`src/rtl/path_tracer.sv`:
```
// path_tracer: walks a cursor over a 16x16 grid, one cell per accepted move.
// A trace begins on a start pulse at (0,0). Every cell the cursor occupies,
// including the origin, is offered downstream on the pos channel. Moves are
// then taken one at a time from the move channel. The trace ends in DONE
// when the cursor reaches (15,15). It ends in ERR on a move off the grid,
// on step-count saturation, or when the final flagged move is emitted
// without reaching (15,15).
//
// Ports
//   clk, rst            clock, asynchronous active-low reset
//   start               one-cycle pulse; honoured in IDLE, DONE and ERR
//   move_valid/move/    move channel (00 X-1, 01 Y+1, 10 Y-1, 11 X+1),
//   move_last/move_ready  move_last marks the final move of a trace
//   pos_x/pos_y/        coordinate channel; pos_x/pos_y always show the
//   pos_valid/pos_ready   current cell
//   step_count          moves applied in this trace (saturates at 255)
//   busy/done/error     status flags
//   state_dbg           current FSM state, for observation only
//
// Handshake: each channel transfers on a rising edge where valid and ready
// are both 1. The producer holds valid and payload stable until that edge.
// move_ready never depends on move_valid. pos_valid never depends on
// pos_ready.
module path_tracer (
  input  logic       clk,
  input  logic       rst,
  input  logic       start,
  input  logic       move_valid,
  input  logic [1:0] move,
  input  logic       move_last,
  output logic       move_ready,
  output logic [3:0] pos_x,
  output logic [3:0] pos_y,
  output logic       pos_valid,
  input  logic       pos_ready,
  output logic [7:0] step_count,
  output logic       busy,
  output logic       done,
  output logic       error,
  output logic [2:0] state_dbg
);

  typedef enum logic [2:0] {
    S_IDLE    = 3'd0,
    S_EMIT    = 3'd1,
    S_WAIT_MV = 3'd2,
    S_DONE    = 3'd3,
    S_ERR     = 3'd4
  } state_t;

  state_t     state, state_next;
  logic [3:0] cur_x, cur_y;
  logic [7:0] steps;
  logic       last_q;

  logic [3:0] nx, ny;
  logic       off_grid;
  logic       can_start;
  logic       move_acc;
  logic       move_ok;
  logic       at_goal;

  // Start is honoured only from the resting states.
  assign can_start = (state == S_IDLE) || (state == S_DONE) || (state == S_ERR);
  assign move_acc  = (state == S_WAIT_MV) && move_valid;
  // A move applies only when it stays on the grid and the counter has room.
  assign move_ok   = !off_grid && (steps != 8'd255);
  assign at_goal   = (cur_x == 4'd15) && (cur_y == 4'd15);

  // Candidate cell for the offered move, plus the edge-of-grid check.
  always_comb begin
    nx       = cur_x;
    ny       = cur_y;
    off_grid = 1'b0;
    case (move)
      2'b00: begin off_grid = (cur_x == 4'd0);  nx = cur_x - 4'd1; end
      2'b01: begin off_grid = (cur_y == 4'd15); ny = cur_y + 4'd1; end
      2'b10: begin off_grid = (cur_y == 4'd0);  ny = cur_y - 4'd1; end
      2'b11: begin off_grid = (cur_x == 4'd15); nx = cur_x + 4'd1; end
      default: ;
    endcase
  end

  // State register
  always_ff @(posedge clk or negedge rst) begin
    if (!rst) state <= S_IDLE;
    else      state <= state_next;
  end

  // Next-state logic
  always_comb begin
    state_next = state;
    case (state)
      S_IDLE, S_DONE, S_ERR: begin
        if (start) state_next = S_EMIT;
      end
      S_EMIT: begin
        if (pos_ready) begin
          // Reaching the goal wins over a flagged final move.
          if (at_goal)     state_next = S_DONE;
          else if (last_q) state_next = S_ERR;
          else             state_next = S_WAIT_MV;
        end
      end
      S_WAIT_MV: begin
        if (move_valid) state_next = move_ok ? S_EMIT : S_ERR;
      end
      default: state_next = S_IDLE;
    endcase
  end

  // Cursor, step counter and last-move flag. Rejected moves leave all of
  // them untouched, so ERR reports the cell where the trace stopped.
  always_ff @(posedge clk or negedge rst) begin
    if (!rst) begin
      cur_x  <= 4'd0;
      cur_y  <= 4'd0;
      steps  <= 8'd0;
      last_q <= 1'b0;
    end else if (start && can_start) begin
      cur_x  <= 4'd0;
      cur_y  <= 4'd0;
      steps  <= 8'd0;
      last_q <= 1'b0;
    end else if (move_acc && move_ok) begin
      cur_x  <= nx;
      cur_y  <= ny;
      steps  <= steps + 8'd1;
      last_q <= move_last;
    end
  end

  // Outputs depend on state alone, so reset clears them in the same cycle.
  always_comb begin
    move_ready = (state == S_WAIT_MV);
    pos_valid  = (state == S_EMIT);
    busy       = (state == S_EMIT) || (state == S_WAIT_MV);
    done       = (state == S_DONE);
    error      = (state == S_ERR);
    pos_x      = cur_x;
    pos_y      = cur_y;
    step_count = steps;
    state_dbg  = state;
  end

endmodule

```
`config.mk`:
```
export PLATFORM = ihp-sg13g2
export DESIGN_NAME = path_tracer
export DESIGN_NICKNAME = d
export VERILOG_FILES = /design/src/rtl/path_tracer.sv
export SDC_FILE = /design/constraint.sdc
export NUM_CORES = 1
export LEC_CHECK = 0
export BUFFER_PORTS_ARGS = -buffer_cell sg13g2_buf_2
export CORE_ASPECT_RATIO = 1.1
export CORE_MARGIN = 30
export CORE_UTILIZATION = 40
export CTS_BUF_LIST = sg13g2_buf_8
export DETAILED_ROUTE_END_ITERATION = 12
export MAX_ROUTING_LAYER = Metal4
export PLACE_DENSITY_LB_ADDON = 0.25
export SETUP_SLACK_MARGIN = 0.5
export SLEW_MARGIN = 10
export SYNTH_ARGS = -nofsm -noshare
export SYNTH_HDL_FRONTEND = slang
export SYNTH_SLANG_ARGS = --single-unit
```
`constraint.sdc`:
```
create_clock -name clk -period 3.1 [get_ports clk]
set_clock_uncertainty 0.1 [all_clocks]
set_input_delay 0.465 -clock clk [delete_from_list [all_inputs] [get_ports clk]]
set_output_delay 0.465 -clock clk [all_outputs]
set_load 0.1 [all_outputs]
```
==> metrics.txt, run 1 <==
Total Neg Setup Slack=0 ns; number of buffers added to fix hold violations after cts=0; crit path max-delay cell type=sg13g2_dfrbpq_1; Worst EP required=2.53 ns; final worst-path setup slack=1.53 ns; share of Yosys cell area claimed by the top area cell type=39.5%; placer congestion estimate=0.649; vias in the first global route=1259; synth top area cells=sg13g2_dfrbpq_1 (39%), sg13g2_mux2_1 (12%), sg13g2_nand3_1 (6.6%); transition time at the pin with the least slew margin=0.237 ns; endpoint type of the worst setup path=output pin; Seq cells post-synth=20; GR Overflow Total=0; Worst-Skew Late Latency=0.14 ns; Worst Path Buf+Inv=1; Overall Global Routing Usage=5.41%; initial antenna violation count=0; Area growth, synth to finish=13.4%; maximum clock path buffer count=2; Seq/Total Area, Yosys=39.5%; Routed WL per cell=26.0 µm; Post-Place Worst Slack=1.44 ns; clock-pin slew on the worst setup and hold paths=0.02 ns; path depth of the worst reg2reg path=7; share of the core filled with cells in the final layout=47.6%; count of port buffers added during placement=31; largest fanout on the critical path=7; First-pass DRT Iterations=4; result of the run=finished, final reports clean; initial DRC count=79; Core Area=5910 µm²; number of clock sinks=20; TritonCTS buffer count=5; wire length of the first global-routing pass=8280 µm; worst hold start=last_q$_DFFE_PN0P_; max-fanout violation count=0; Die Area=19300 µm²; cell leakage power=207 nW; CP Class=reg -> out; count of maximum capacitance violations=0; end point of the most critical hold path=last_q$_DFFE_PN0P_; fillers=360; maximum number of pins on one net before global-route repair=9; width of the die=135 µm; mean post-synth cell area=15.1 µm²; overall die height=143 µm; routed wire length=5270 µm; top cell type by total area after synthesis=sg13g2_dfrbpq_1; post-route clock period utilization=50.7%; data arrival time of the critical path=1.01 ns; most common cell after layout, fill and taps aside=sg13g2_buf_2; commonest non-fill, non-tap cells in the layout=sg13g2_buf_2 (31), sg13g2_nor2_1 (21), sg13g2_dfrbpq_1 (20), sg13g2_nand3_1 (18), sg13g2_mux2_1 (16); cell depth of the worst min-delay path=2; fraction of final layout cells with drive strength greater than 1=21.7%; largest stage delay on the critical path=0.23 ns; number of tap cells inserted=0; synthesized net count=172; total power divided by cell area=495 nW/µm²; root buffer selected by CTS=sg13g2_buf_8; Netlist cell types=29; post-layout minimum cycle time=1.57 ns; worst supply voltage drop on vdd=0.00534 V; layout net count=213; launch instance of the worst register-to-register path=state_dbg[0]$_DFFE_PN0P_; Slew Viols, Final=0; effective utilization at floorplan=42.0%; CP startpoint kind=register; cell area after synthesis=2480 µm²; yosys warns=1; worst min-delay path category=reg -> reg; placement row count=21; cell seen most often among critical-path stages=sg13g2_nor2b_1; via count=1251; Hold Vio Cnt, Final=0; reg2reg setup slack=1.69 ns; tightest slew margin relative to the limit=90.6%; IO Count=32; DPL Wire Length=4290 µm; setup repair after global routing missed its margin=false; number of levels the H-tree was split into=2; total of cells resized after clock tree synthesis=0; WHS=0.218 ns; n_diodes=0; post-detailed-route DRC marker count=0; remaining number of nets flagged by the antenna check after routing=0; clock tree from TritonCTS=done; Final Setup Violations=0; highest attainable clock frequency=637 MHz; # Post-CTS Setup Buffers=0; post-synthesis cell count=164; post-detailed-route via-to-cell ratio=6.16; kind of cell adding the most delay to the critical path=simple AND/OR/NAND/NOR gates; cells along the critical path=nor2b_1 > nor2b_1 > or2_1 > buf_2; critical register-to-register path endpoint=step_count[3]$_DFFE_PN0P_
## through the flow
step / instance area [µm²] / total power [mW] / std cells
2_1_floorplan: 2480 / 1.12 / 164
3_3_place_gp: 2700 / 1.20 / 198
3_5_place_dp: 2700 / 1.22 / 198
4_1_cts: 2810 / 1.41 / 203
5_1_grt: 2810 / 1.47 / 203
6_report: 2810 / 1.39 / 203
## flip-flops by register name (all words and copies together) (netlist names)
signal / count
last_q: 1
pos_x: 4
pos_y: 4
state_dbg: 3
step_count: 8
## tightest hold or removal path: stages (launching register included)
cell and delay (ns):
sg13g2_dfrbpq_1 0.18, sg13g2_o21ai_1 0.04, sg13g2_a21oi_1 0.05
## worst max-delay path by stage
stage / from / to / slack [ns] / cells past startpoint
2_1_floorplan: state_dbg[0]$_DFFE_PN0P_ / busy / 0.57 / 3
3_3_place_gp: move[0] / step_count[5]$_DFFE_PN0P_ / 1.47 / 7
3_5_place_dp: move[0] / step_count[4]$_DFFE_PN0P_ / 1.44 / 7
4_1_cts: state_dbg[2]$_DFFE_PN0P_ / busy / 1.50 / 4
5_1_grt: state_dbg[2]$_DFFE_PN0P_ / busy / 1.44 / 4
6_report: state_dbg[2]$_DFFE_PN0P_ / busy / 1.53 / 4
## power by group
part	internal (mW)	total [mW]	switching, mW
registers	0.449	0.503	0.0539
clock network	0.119	0.185	0.0661
logic	0.177	0.706	0.529
total	0.745	1.39	0.649
## logic make-up (layout without fill, tap and decap cells)
family	count (synthesis)	after routing	share of synthesized area (%)
buffers and inverters	19	58	8.11
multiplexers	16	16	11.7
flip-flops	20	20	39.5
AND/OR/NAND/NOR	93	93	34.0
AO/OA/AOI/OAI	16	16	6.72
## metal layers
layer	GRT usage [%]	vias to the layer above	wire (µm)
Metal3	5.41	18	2120
Metal1	-	668	-
Metal2	10.8	565	3070
Metal5	-	-	0
Metal4	0	0	75
## cell usage after synthesis
cell type        count
sg13g2_and3_1        3
sg13g2_and2_1        8
sg13g2_and4_2        1
sg13g2_nor2b_1       8
sg13g2_nand2_1      11
sg13g2_nand3b_1      1
sg13g2_mux2_1       16
sg13g2_nor2_2        1
sg13g2_a22oi_1       3
sg13g2_buf_16        1
sg13g2_buf_2         1
sg13g2_nor4_1        2
sg13g2_nor2b_2       3
sg13g2_or2_2         1
sg13g2_inv_1        14
sg13g2_o21ai_1       5
sg13g2_a221oi_1      2
sg13g2_and4_1        1
sg13g2_buf_8         3
sg13g2_dfrbpq_1     20
sg13g2_nor3_1        5
sg13g2_nand2b_1      1
sg13g2_and3_2        1
sg13g2_a21oi_1       5
sg13g2_nand3_1      18
sg13g2_a21oi_2       1
sg13g2_or2_1         2
sg13g2_nand4_1       5
sg13g2_nor2_1       21
## area by class of cell
type / count / area (µm²) / share of cell area (%)
multi-input combinational: 125 / 1300 / 46.2
timing repair buffer: 39 / 339 / 12.1
sequential: 20 / 980 / 34.8
clock buffer: 5 / 118 / 4.19
inverter: 14 / 76.2 / 2.71
(Power assumes the default switching activity.)
==> inputs of run 2 (changes only) <==
--- a/config.mk
+++ b/config.mk
@@ -5,6 +5,7 @@
 export SDC_FILE = /design/constraint.sdc
 export NUM_CORES = 1
 export LEC_CHECK = 0
+export ABC_AREA = 1
 export BUFFER_PORTS_ARGS = -buffer_cell sg13g2_buf_2
 export CORE_ASPECT_RATIO = 1.1
 export CORE_MARGIN = 30
==> constraint.sdc (replaced) <==
create_clock -name clk -period 1.5 [get_ports clk]
set_clock_uncertainty 0.1 [all_clocks]
set_input_delay 0.225 -clock clk [delete_from_list [all_inputs] [get_ports clk]]
set_output_delay 0.225 -clock clk [all_outputs]
set_load 0.1 [all_outputs]
==> metrics.txt, run 2 <==
result of the run=finished, final reports clean (unchanged); max-fanout violation count=0 (unchanged); Slew Viols, Final=0 (unchanged); Netlist cell types=24 (was 29); fillers=335 (was 360); share of Yosys cell area claimed by the top area cell type=40.4% (was 39.5%); count of maximum capacitance violations=0 (unchanged); final worst-path setup slack=0.279 ns (was 1.53 ns); top cell type by total area after synthesis=sg13g2_dfrbpq_1 (unchanged); cell area after synthesis=2430 µm² (was 2480 µm²); count of port buffers added during placement=31 (unchanged); initial antenna violation count=0 (unchanged); n_diodes=0 (unchanged); remaining number of nets flagged by the antenna check after routing=0 (unchanged); clock-pin slew on the worst setup and hold paths=0.03 ns (was 0.02 ns); post-detailed-route DRC marker count=0 (unchanged); Hold Vio Cnt, Final=0 (unchanged); dominant cell by count in the synthesized netlist=sg13g2_nand2_1 (was sg13g2_nor2_1); post-layout minimum cycle time=1.22 ns; overall die height=142 µm (was 143 µm); width of the die=134 µm (was 135 µm); cell leakage power=166 nW (was 207 nW); Core Area=5870 µm² (was 5910 µm²); TritonCTS buffer count=5 (unchanged); First-pass DRT Iterations=4 (unchanged); via count=1467 (was 1251); most used standard cells in the synthesized netlist=sg13g2_nand2_1 (41), sg13g2_nor2_1 (26), sg13g2_inv_1 (21), sg13g2_dfrbpq_1 (20), sg13g2_nand3_1 (17) (was sg13g2_nor2_1 (21), sg13g2_dfrbpq_1 (20), sg13g2_nand3_1 (18), sg13g2_mux2_1 (16), sg13g2_inv_1 (14)); clock tree from TritonCTS=done (unchanged); synthesized net count=199 (was 172); number of levels the H-tree was split into=2 (unchanged); worst min-delay path category=in -> reg (was reg -> reg); yosys warns=1 (unchanged); Worst EP required=1.42 ns (was 2.53 ns); CP Class=reg -> reg (was reg -> out); Seq/Total Area, Yosys=40.4% (was 39.5%); number of clock sinks=20 (unchanged); mean post-synth cell area=12.7 µm² (was 15.1 µm²); post-synthesis cell count=191 (was 164); Largest register FFs=8 (unchanged); synth top area cells=sg13g2_dfrbpq_1 (40%), sg13g2_nand2_1 (12%), sg13g2_nor2_1 (7.8%) (was sg13g2_dfrbpq_1 (39%), sg13g2_mux2_1 (12%), sg13g2_nand3_1 (6.6%)); placer congestion estimate=0.626 (was 0.649); Overall Global Routing Usage=5.93% (was 5.41%); Worst-Skew Late Latency=0.14 ns (about the same); Area growth, synth to finish=47.6% (was 13.4%); GR Overflow Total=0 (unchanged); fraction of final layout cells with drive strength greater than 1=38.7% (was 21.7%); root buffer selected by CTS=sg13g2_buf_8 (unchanged); effective utilization at floorplan=41.3% (was 42.0%); Metal4 Routed Length=150 µm (was 75 µm); Post-Place Worst Slack=0.126 ns (was 1.44 ns); highest attainable clock frequency=819 MHz; tightest slew margin relative to the limit=89.2% (was 90.6%); wire length the detailed router placed on Metal2=3460 µm (was 3070 µm); routed wire length=6000 µm (was 5270 µm); CP startpoint kind=register (unchanged); IO Count=32 (unchanged); instance count after placement with tap cells included=228 (was 198); Die Area=19000 µm² (was 19300 µm²); Metal3 routed wirelength=2390 µm (was 2120 µm); most common flop cell mapped by yosys=sg13g2_dfrbpq_1 (unchanged); Post-Layout Cell Count=284 (was 203); Routed WL per cell=21.1 µm (was 26.0 µm); Seq cells post-synth=20 (unchanged); vias in the first global route=1421 (was 1259); transition time at the pin with the least slew margin=0.271 ns (was 0.237 ns); most common cell after layout, fill and taps aside=sg13g2_buf_1 (was sg13g2_buf_2); maximum clock path buffer count=2 (unchanged); maximum number of pins on one net before global-route repair=9 (unchanged); Final Setup Violations=0 (unchanged); setup repair after global routing missed its margin=true (was false); placement row count=21 (unchanged); endpoint type of the worst setup path=register (was output pin); worst supply voltage drop on vdd=0.0169 V (was 0.00534 V); total power divided by cell area=961 nW/µm² (was 495 nW/µm²); number of buffers added to fix hold violations after cts=0 (unchanged); commonest non-fill, non-tap cells in the layout=sg13g2_buf_1 (50), sg13g2_nand2_1 (26), sg13g2_nand2_2 (23), sg13g2_inv_1 (20), sg13g2_buf_2 (19) (was sg13g2_buf_2 (31), sg13g2_nor2_1 (21), sg13g2_dfrbpq_1 (20), sg13g2_nand3_1 (18), sg13g2_mux2_1 (16)); data arrival time of the critical path=1.14 ns (was 1.01 ns); initial DRC count=64 (was 79); largest fanout on the critical path=4 (was 7); wire length of the first global-routing pass=9020 µm (was 8280 µm); post-route clock period utilization=81.4%; layout net count=291 (was 213); post-detailed-route via-to-cell ratio=5.17 (was 6.16); number of tap cells inserted=0 (unchanged); DPL Wire Length=4100 µm (was 4290 µm)
## run 2: cell types whose count changed after synthesis, sizes merged, moves of 3 or more
| cell | delta |
|---|---|
| a21oi | +5 |
| o21ai | +9 |
| or2 | -3 |
| nand2 | +38 |
| nand4 | -3 |
| and2 | -7 |
| nor2b | -10 |
| xnor2 | +5 |
| nand2b | +3 |
| mux2 | -16 |
| inv | +12 |
| and3 | -4 |
| nor2 | +8 |
## run 2: repair_timing
action                     CTS  global route
setup endpoints to repair   25            33
resized for setup           45            23
cloned                       0             0
pin swaps                   19            17
setup buffers               31            17
## run 2: logic make-up (layout without fill, tap and decap cells)
group / Yosys count / count (layout) / share of synthesized area, %
AND/OR/NAND/NOR: 107 / 107 / 36.6
flip-flops: 20 / 20 / 40.4
AO/OA/AOI/OAI: 29 / 29 / 11.2
XOR/XNOR: 6 / 6 / 3.59
buffers and inverters: 29 / 122 / 8.23
## run 2: per-layer routing
layer	GRT usage (%)	part of all wire, %
Metal5	-	0
Metal3	6.29	40
Metal2	11.3	58
Metal4	0.121	2.5
## run 2: path summary, 6_finish.rpt
| check | from | to | slack, ns | depth (start not counted) |
|---|---|---|---|---|
| worst max-delay path | pos_x[2]$_DFFE_PN0P_ | pos_x[1]$_DFFE_PN0P_ | 0.28 | 11 |
| worst min-delay path | move_last | last_q$_DFFE_PN0P_ | 0.15 | 3 |
| worst max register to register | pos_x[2]$_DFFE_PN0P_ | pos_x[1]$_DFFE_PN0P_ | 0.28 | 11 |
| worst min register to register | last_q$_DFFE_PN0P_ | last_q$_DFFE_PN0P_ | 0.20 | 2 |
| max in group asynchronous | rst | state_dbg[2]$_DFFE_PN0P_ | 0.77 | 2 |
| min in group asynchronous | rst | step_count[1]$_DFFE_PN0P_ | 0.22 | 1 |
## run 2: final cells by class
| class | count | area (µm²) | share of cell area [%] |
|---|---|---|---|
| inverter | 26 | 172 | 4.82 |
| clock buffer | 5 | 118 | 3.29 |
| sequential | 20 | 1010 | 28.2 |
| clock inverter | 3 | 16.3 | 0.456 |
| timing repair buffer | 88 | 911 | 25.4 |
| multi-input combinational | 142 | 1350 | 37.8 |
## run 2: per-stage QoR
| stage | util [%] | TNS (ns) | total power, mW | hold slack [ns] | cell area, µm² |
|---|---|---|---|---|---|
| floorplan | - | -7.65 | 2.25 | 0.169 | 2460 |
| global placement | 47.2 | 0 | 2.55 | 0.191 | 2770 |
| detailed placement | 47.2 | 0 | 2.55 | 0.197 | 2770 |
| CTS | 57.0 | 0 | 3.27 | 0.143 | 3340 |
| global route | 61.0 | 0 | 3.62 | 0.149 | 3580 |
| finish | 61.0 | 0 | 3.44 | 0.152 | 3580 |
## run 2: critical path: stages, from the launching register on
cell	delay, ns
sg13g2_dfrbpq_2	0.19
sg13g2_nand2_1	0.05
sg13g2_nor2_2	0.05
sg13g2_nand2_2	0.04
sg13g2_nand2_2	0.04
sg13g2_nor2_2	0.08
sg13g2_nand4_1	0.19
sg13g2_nand2_2	0.09
sg13g2_buf_8	0.09
sg13g2_nand2_2	0.08
sg13g2_nand2_1	0.05
sg13g2_nand2_1	0.06
## run 2: power by group
group	total (mW)	switching (mW)	internal [mW]
registers	1.06	0.0967	0.965
clock network	0.397	0.145	0.252
logic	1.98	1.29	0.687
total	3.44	1.54	1.90
==> inputs of run 3 (changes only) <==
--- a/config.mk
+++ b/config.mk
@@ -5,7 +5,7 @@
 export SDC_FILE = /design/constraint.sdc
 export NUM_CORES = 1
 export LEC_CHECK = 0
-export ABC_AREA = 1
+export ABC_AREA = 0
 export BUFFER_PORTS_ARGS = -buffer_cell sg13g2_buf_2
 export CORE_ASPECT_RATIO = 1.1
 export CORE_MARGIN = 30
==> constraint.sdc (replaced) <==
create_clock -name clk -period 1.1 [get_ports clk]
set_clock_uncertainty 0.1 [all_clocks]
set_input_delay 0.165 -clock clk [delete_from_list [all_inputs] [get_ports clk]]
set_output_delay 0.165 -clock clk [all_outputs]
set_load 0.1 [all_outputs]
==> metrics.txt, run 3 (synthesized netlist as in run 1, its figures left out) <==
result of the run=finished, violations left (was finished, final reports clean); violated checks=negative setup slack; endpoint type of the worst setup path=register (unchanged); via count=1667 (was 1467); Post-Place Worst Slack=-0.147 ns (was 0.126 ns); count of port buffers added during placement=31 (unchanged); maximum number of pins on one net before global-route repair=9 (unchanged); IO Count=32 (unchanged); post-route clock period utilization=109% (was 81.4%); effective utilization at floorplan=42.0% (was 41.3%); count of maximum capacitance violations=0 (unchanged); post-detailed-route via-to-cell ratio=6.04 (was 5.17); routed wire length=7500 µm (was 6000 µm); worst min-delay path category=in -> reg (unchanged); Routed WL per cell=27.2 µm (was 21.1 µm); highest routed metal layer=Metal4 (unchanged); tightest slew margin relative to the limit=90.6% (was 89.2%); crit path max-delay cell type=sg13g2_dfrbpq_2 (unchanged); Hold Vio Cnt, Final=0 (unchanged); Slew Viols, Final=0 (unchanged); clock-pin slew on the worst setup and hold paths=0.03 ns (about the same); relative contribution of sequential cells to total power=23.8% (was 30.9%); Design Area, Final=4700 µm² (was 3580 µm²); portion of total power attributed to the clock network=9.0% (was 11.5%); largest fanout on the critical path=4 (unchanged); placement row count=21 (unchanged); wire length of the first global-routing pass=10500 µm (was 9020 µm); clock tree from TritonCTS=done (unchanged); First-pass DRT Iterations=4 (unchanged); data arrival time of the critical path=1.12 ns (was 1.14 ns); width of the die=135 µm (was 134 µm); Largest register FFs=8 (unchanged); CP Class=reg -> reg (unchanged); Area growth, synth to finish=89.4% (was 47.6%); overall die height=143 µm (was 142 µm); Die Area=19300 µm² (was 19000 µm²); Total Neg Setup Slack=-1.59 ns (was 0 ns); cells along the critical path=and4_1 > buf_2 > nand4_1 > nand2_2 > nor3_2 > mux2_1 (was nand2_1 > nor2_2 > nand2_2 > nand2_2 > nor2_2 > nand4_1 > nand2_2 > buf_8 > nand2_2 > nand2_1 > nand2_1); post-layout minimum cycle time=1.19 ns (was 1.22 ns); worst supply voltage drop on vdd=0.0117 V (was 0.0169 V); number of buffers added to fix hold violations after cts=0 (unchanged); CP startpoint kind=register (unchanged); placer congestion estimate=0.608 (was 0.626); net switching power=2.29 mW (was 1.54 mW); total power divided by cell area=1270 nW/µm² (was 961 nW/µm²); number of clock sinks=20 (unchanged); kind of cell adding the most delay to the critical path=simple AND/OR/NAND/NOR gates (unchanged); Metal3 routed wirelength=2790 µm (was 2390 µm); most common cell after layout, fill and taps aside=sg13g2_buf_1 (unchanged); post-detailed-route DRC marker count=0 (unchanged); Logic pwr share=67.2% (was 57.6%); n_diodes=0 (unchanged); Final Setup Violations=23 (was 0); fraction of final layout cells with drive strength greater than 1=45.7% (was 38.7%); Core Area=5910 µm² (was 5870 µm²); TritonCTS buffer count=5 (unchanged); fillers=195 (was 335); commonest non-fill, non-tap cells in the layout=sg13g2_buf_1 (36), sg13g2_buf_2 (28), sg13g2_buf_8 (27), sg13g2_buf_16 (23) (was sg13g2_buf_1 (50), sg13g2_nand2_1 (26), sg13g2_nand2_2 (23), sg13g2_inv_1 (20), sg13g2_buf_2 (19)); layout net count=285 (was 291); final worst-path setup slack=-0.0938 ns (was 0.279 ns); Worst-Skew Late Latency=0.14 ns (about the same); Worst Path Buf+Inv=1 (unchanged); DPL Wire Length=4960 µm (was 4100 µm); P_int=3.66 mW (was 1.90 mW); initial antenna violation count=0 (unchanged); GR Overflow Total=0 (unchanged); largest stage delay on the critical path=0.20 ns (was 0.19 ns); transition time at the pin with the least slew margin=0.236 ns (was 0.271 ns); cell area after placement=3220 µm² (was 2770 µm²); root buffer selected by CTS=sg13g2_buf_8 (unchanged); setup repair after global routing missed its margin=true (unchanged); cell leakage power=150 nW (was 166 nW); remaining number of nets flagged by the antenna check after routing=0 (unchanged); number of levels the H-tree was split into=2 (unchanged); Worst EP required=1.02 ns (was 1.42 ns); Metal4 Routed Length=451 µm (was 150 µm); Overall Global Routing Usage=6.85% (was 5.93%); initial DRC count=88 (was 64); switching fraction of total power=38.5% (was 44.7%); wire length the detailed router placed on Metal2=4260 µm (was 3460 µm); number of tap cells inserted=0 (unchanged); max-fanout violation count=0 (unchanged); maximum clock path buffer count=2 (unchanged); vias in the first global route=1572 (was 1421); highest attainable clock frequency=838 MHz (was 819 MHz)
[run 3: timing repair]
action / in CTS / in global routing
resized for setup: 110 / 23
setup endpoints to repair: 44 / 44
setup buffers: 16 / 12
gates cloned: 0 / 0
pin swaps: 27 / 19
[run 3: metrics by stage]
stage                     utilization [%]  power (mW)  hold WS, ns  std cells
after floorplan                         -        3.25        0.162        164
after global placement               54.5        3.95        0.203        242
after detailed placement             54.5        4.01        0.200        242
after CTS                            74.7        5.63        0.107        264
after global routing                 79.6        6.16        0.127        276
final                                79.6        5.95        0.116        276
[run 3: final cells by class]
cell class	count	area, µm²	area share, %
clock buffers	5	118	2.51
inverters	14	81.6	1.74
repair buffers	111	2110	44.8
clock inverters	1	5.44	0.116
multi-input cells	125	1380	29.3
flip-flops and latches	20	1010	21.6
[run 3: worst register-to-register path: cells and delay by family, from the launching register on]
kind / cells / stage delay, ns
muxes: 1 / 0.13
DFF: 1 / 0.20
and+or+nand+nor: 4 / 0.55
buffers and inverters: 1 / 0.11
[run 3: worst paths after layout]
| kind | slack, ns | depth (start not counted) | start | endpoint |
|---|---|---|---|---|
| max in group asynchronous | 0.52 | 2 | rst | state_dbg[0]$_DFFE_PN0P_ |
| worst min register to register | 0.21 | 2 | step_count[7]$_DFFE_PN0P_ | step_count[7]$_DFFE_PN0P_ |
| worst max register to register | -0.09 | 6 | step_count[0]$_DFFE_PN0P_ | pos_y[2]$_DFFE_PN0P_ |
| worst min-delay path | 0.12 | 3 | move_last | last_q$_DFFE_PN0P_ |
| min in group asynchronous | 0.17 | 1 | rst | pos_x[0]$_DFFE_PN0P_ |
| worst max-delay path | -0.09 | 6 | step_count[0]$_DFFE_PN0P_ | pos_y[2]$_DFFE_PN0P_ |
[run 3: metal layers]
metal   track usage, %  vias up
Metal2            14.1      790
Metal3            6.42       68
Metal1               -      809
Metal4           0.168        0
Metal5               -        -
[run 3: power groups by stage]
stage	registers [mW]	logic, mW	clock network (mW)
floorplan	2.05	1.20	0
global placement	1.38	2.58	0
detailed placement	1.39	2.63	0
CTS	1.40	3.69	0.536
global route	1.43	4.17	0.569
finish	1.41	4.00	0.537
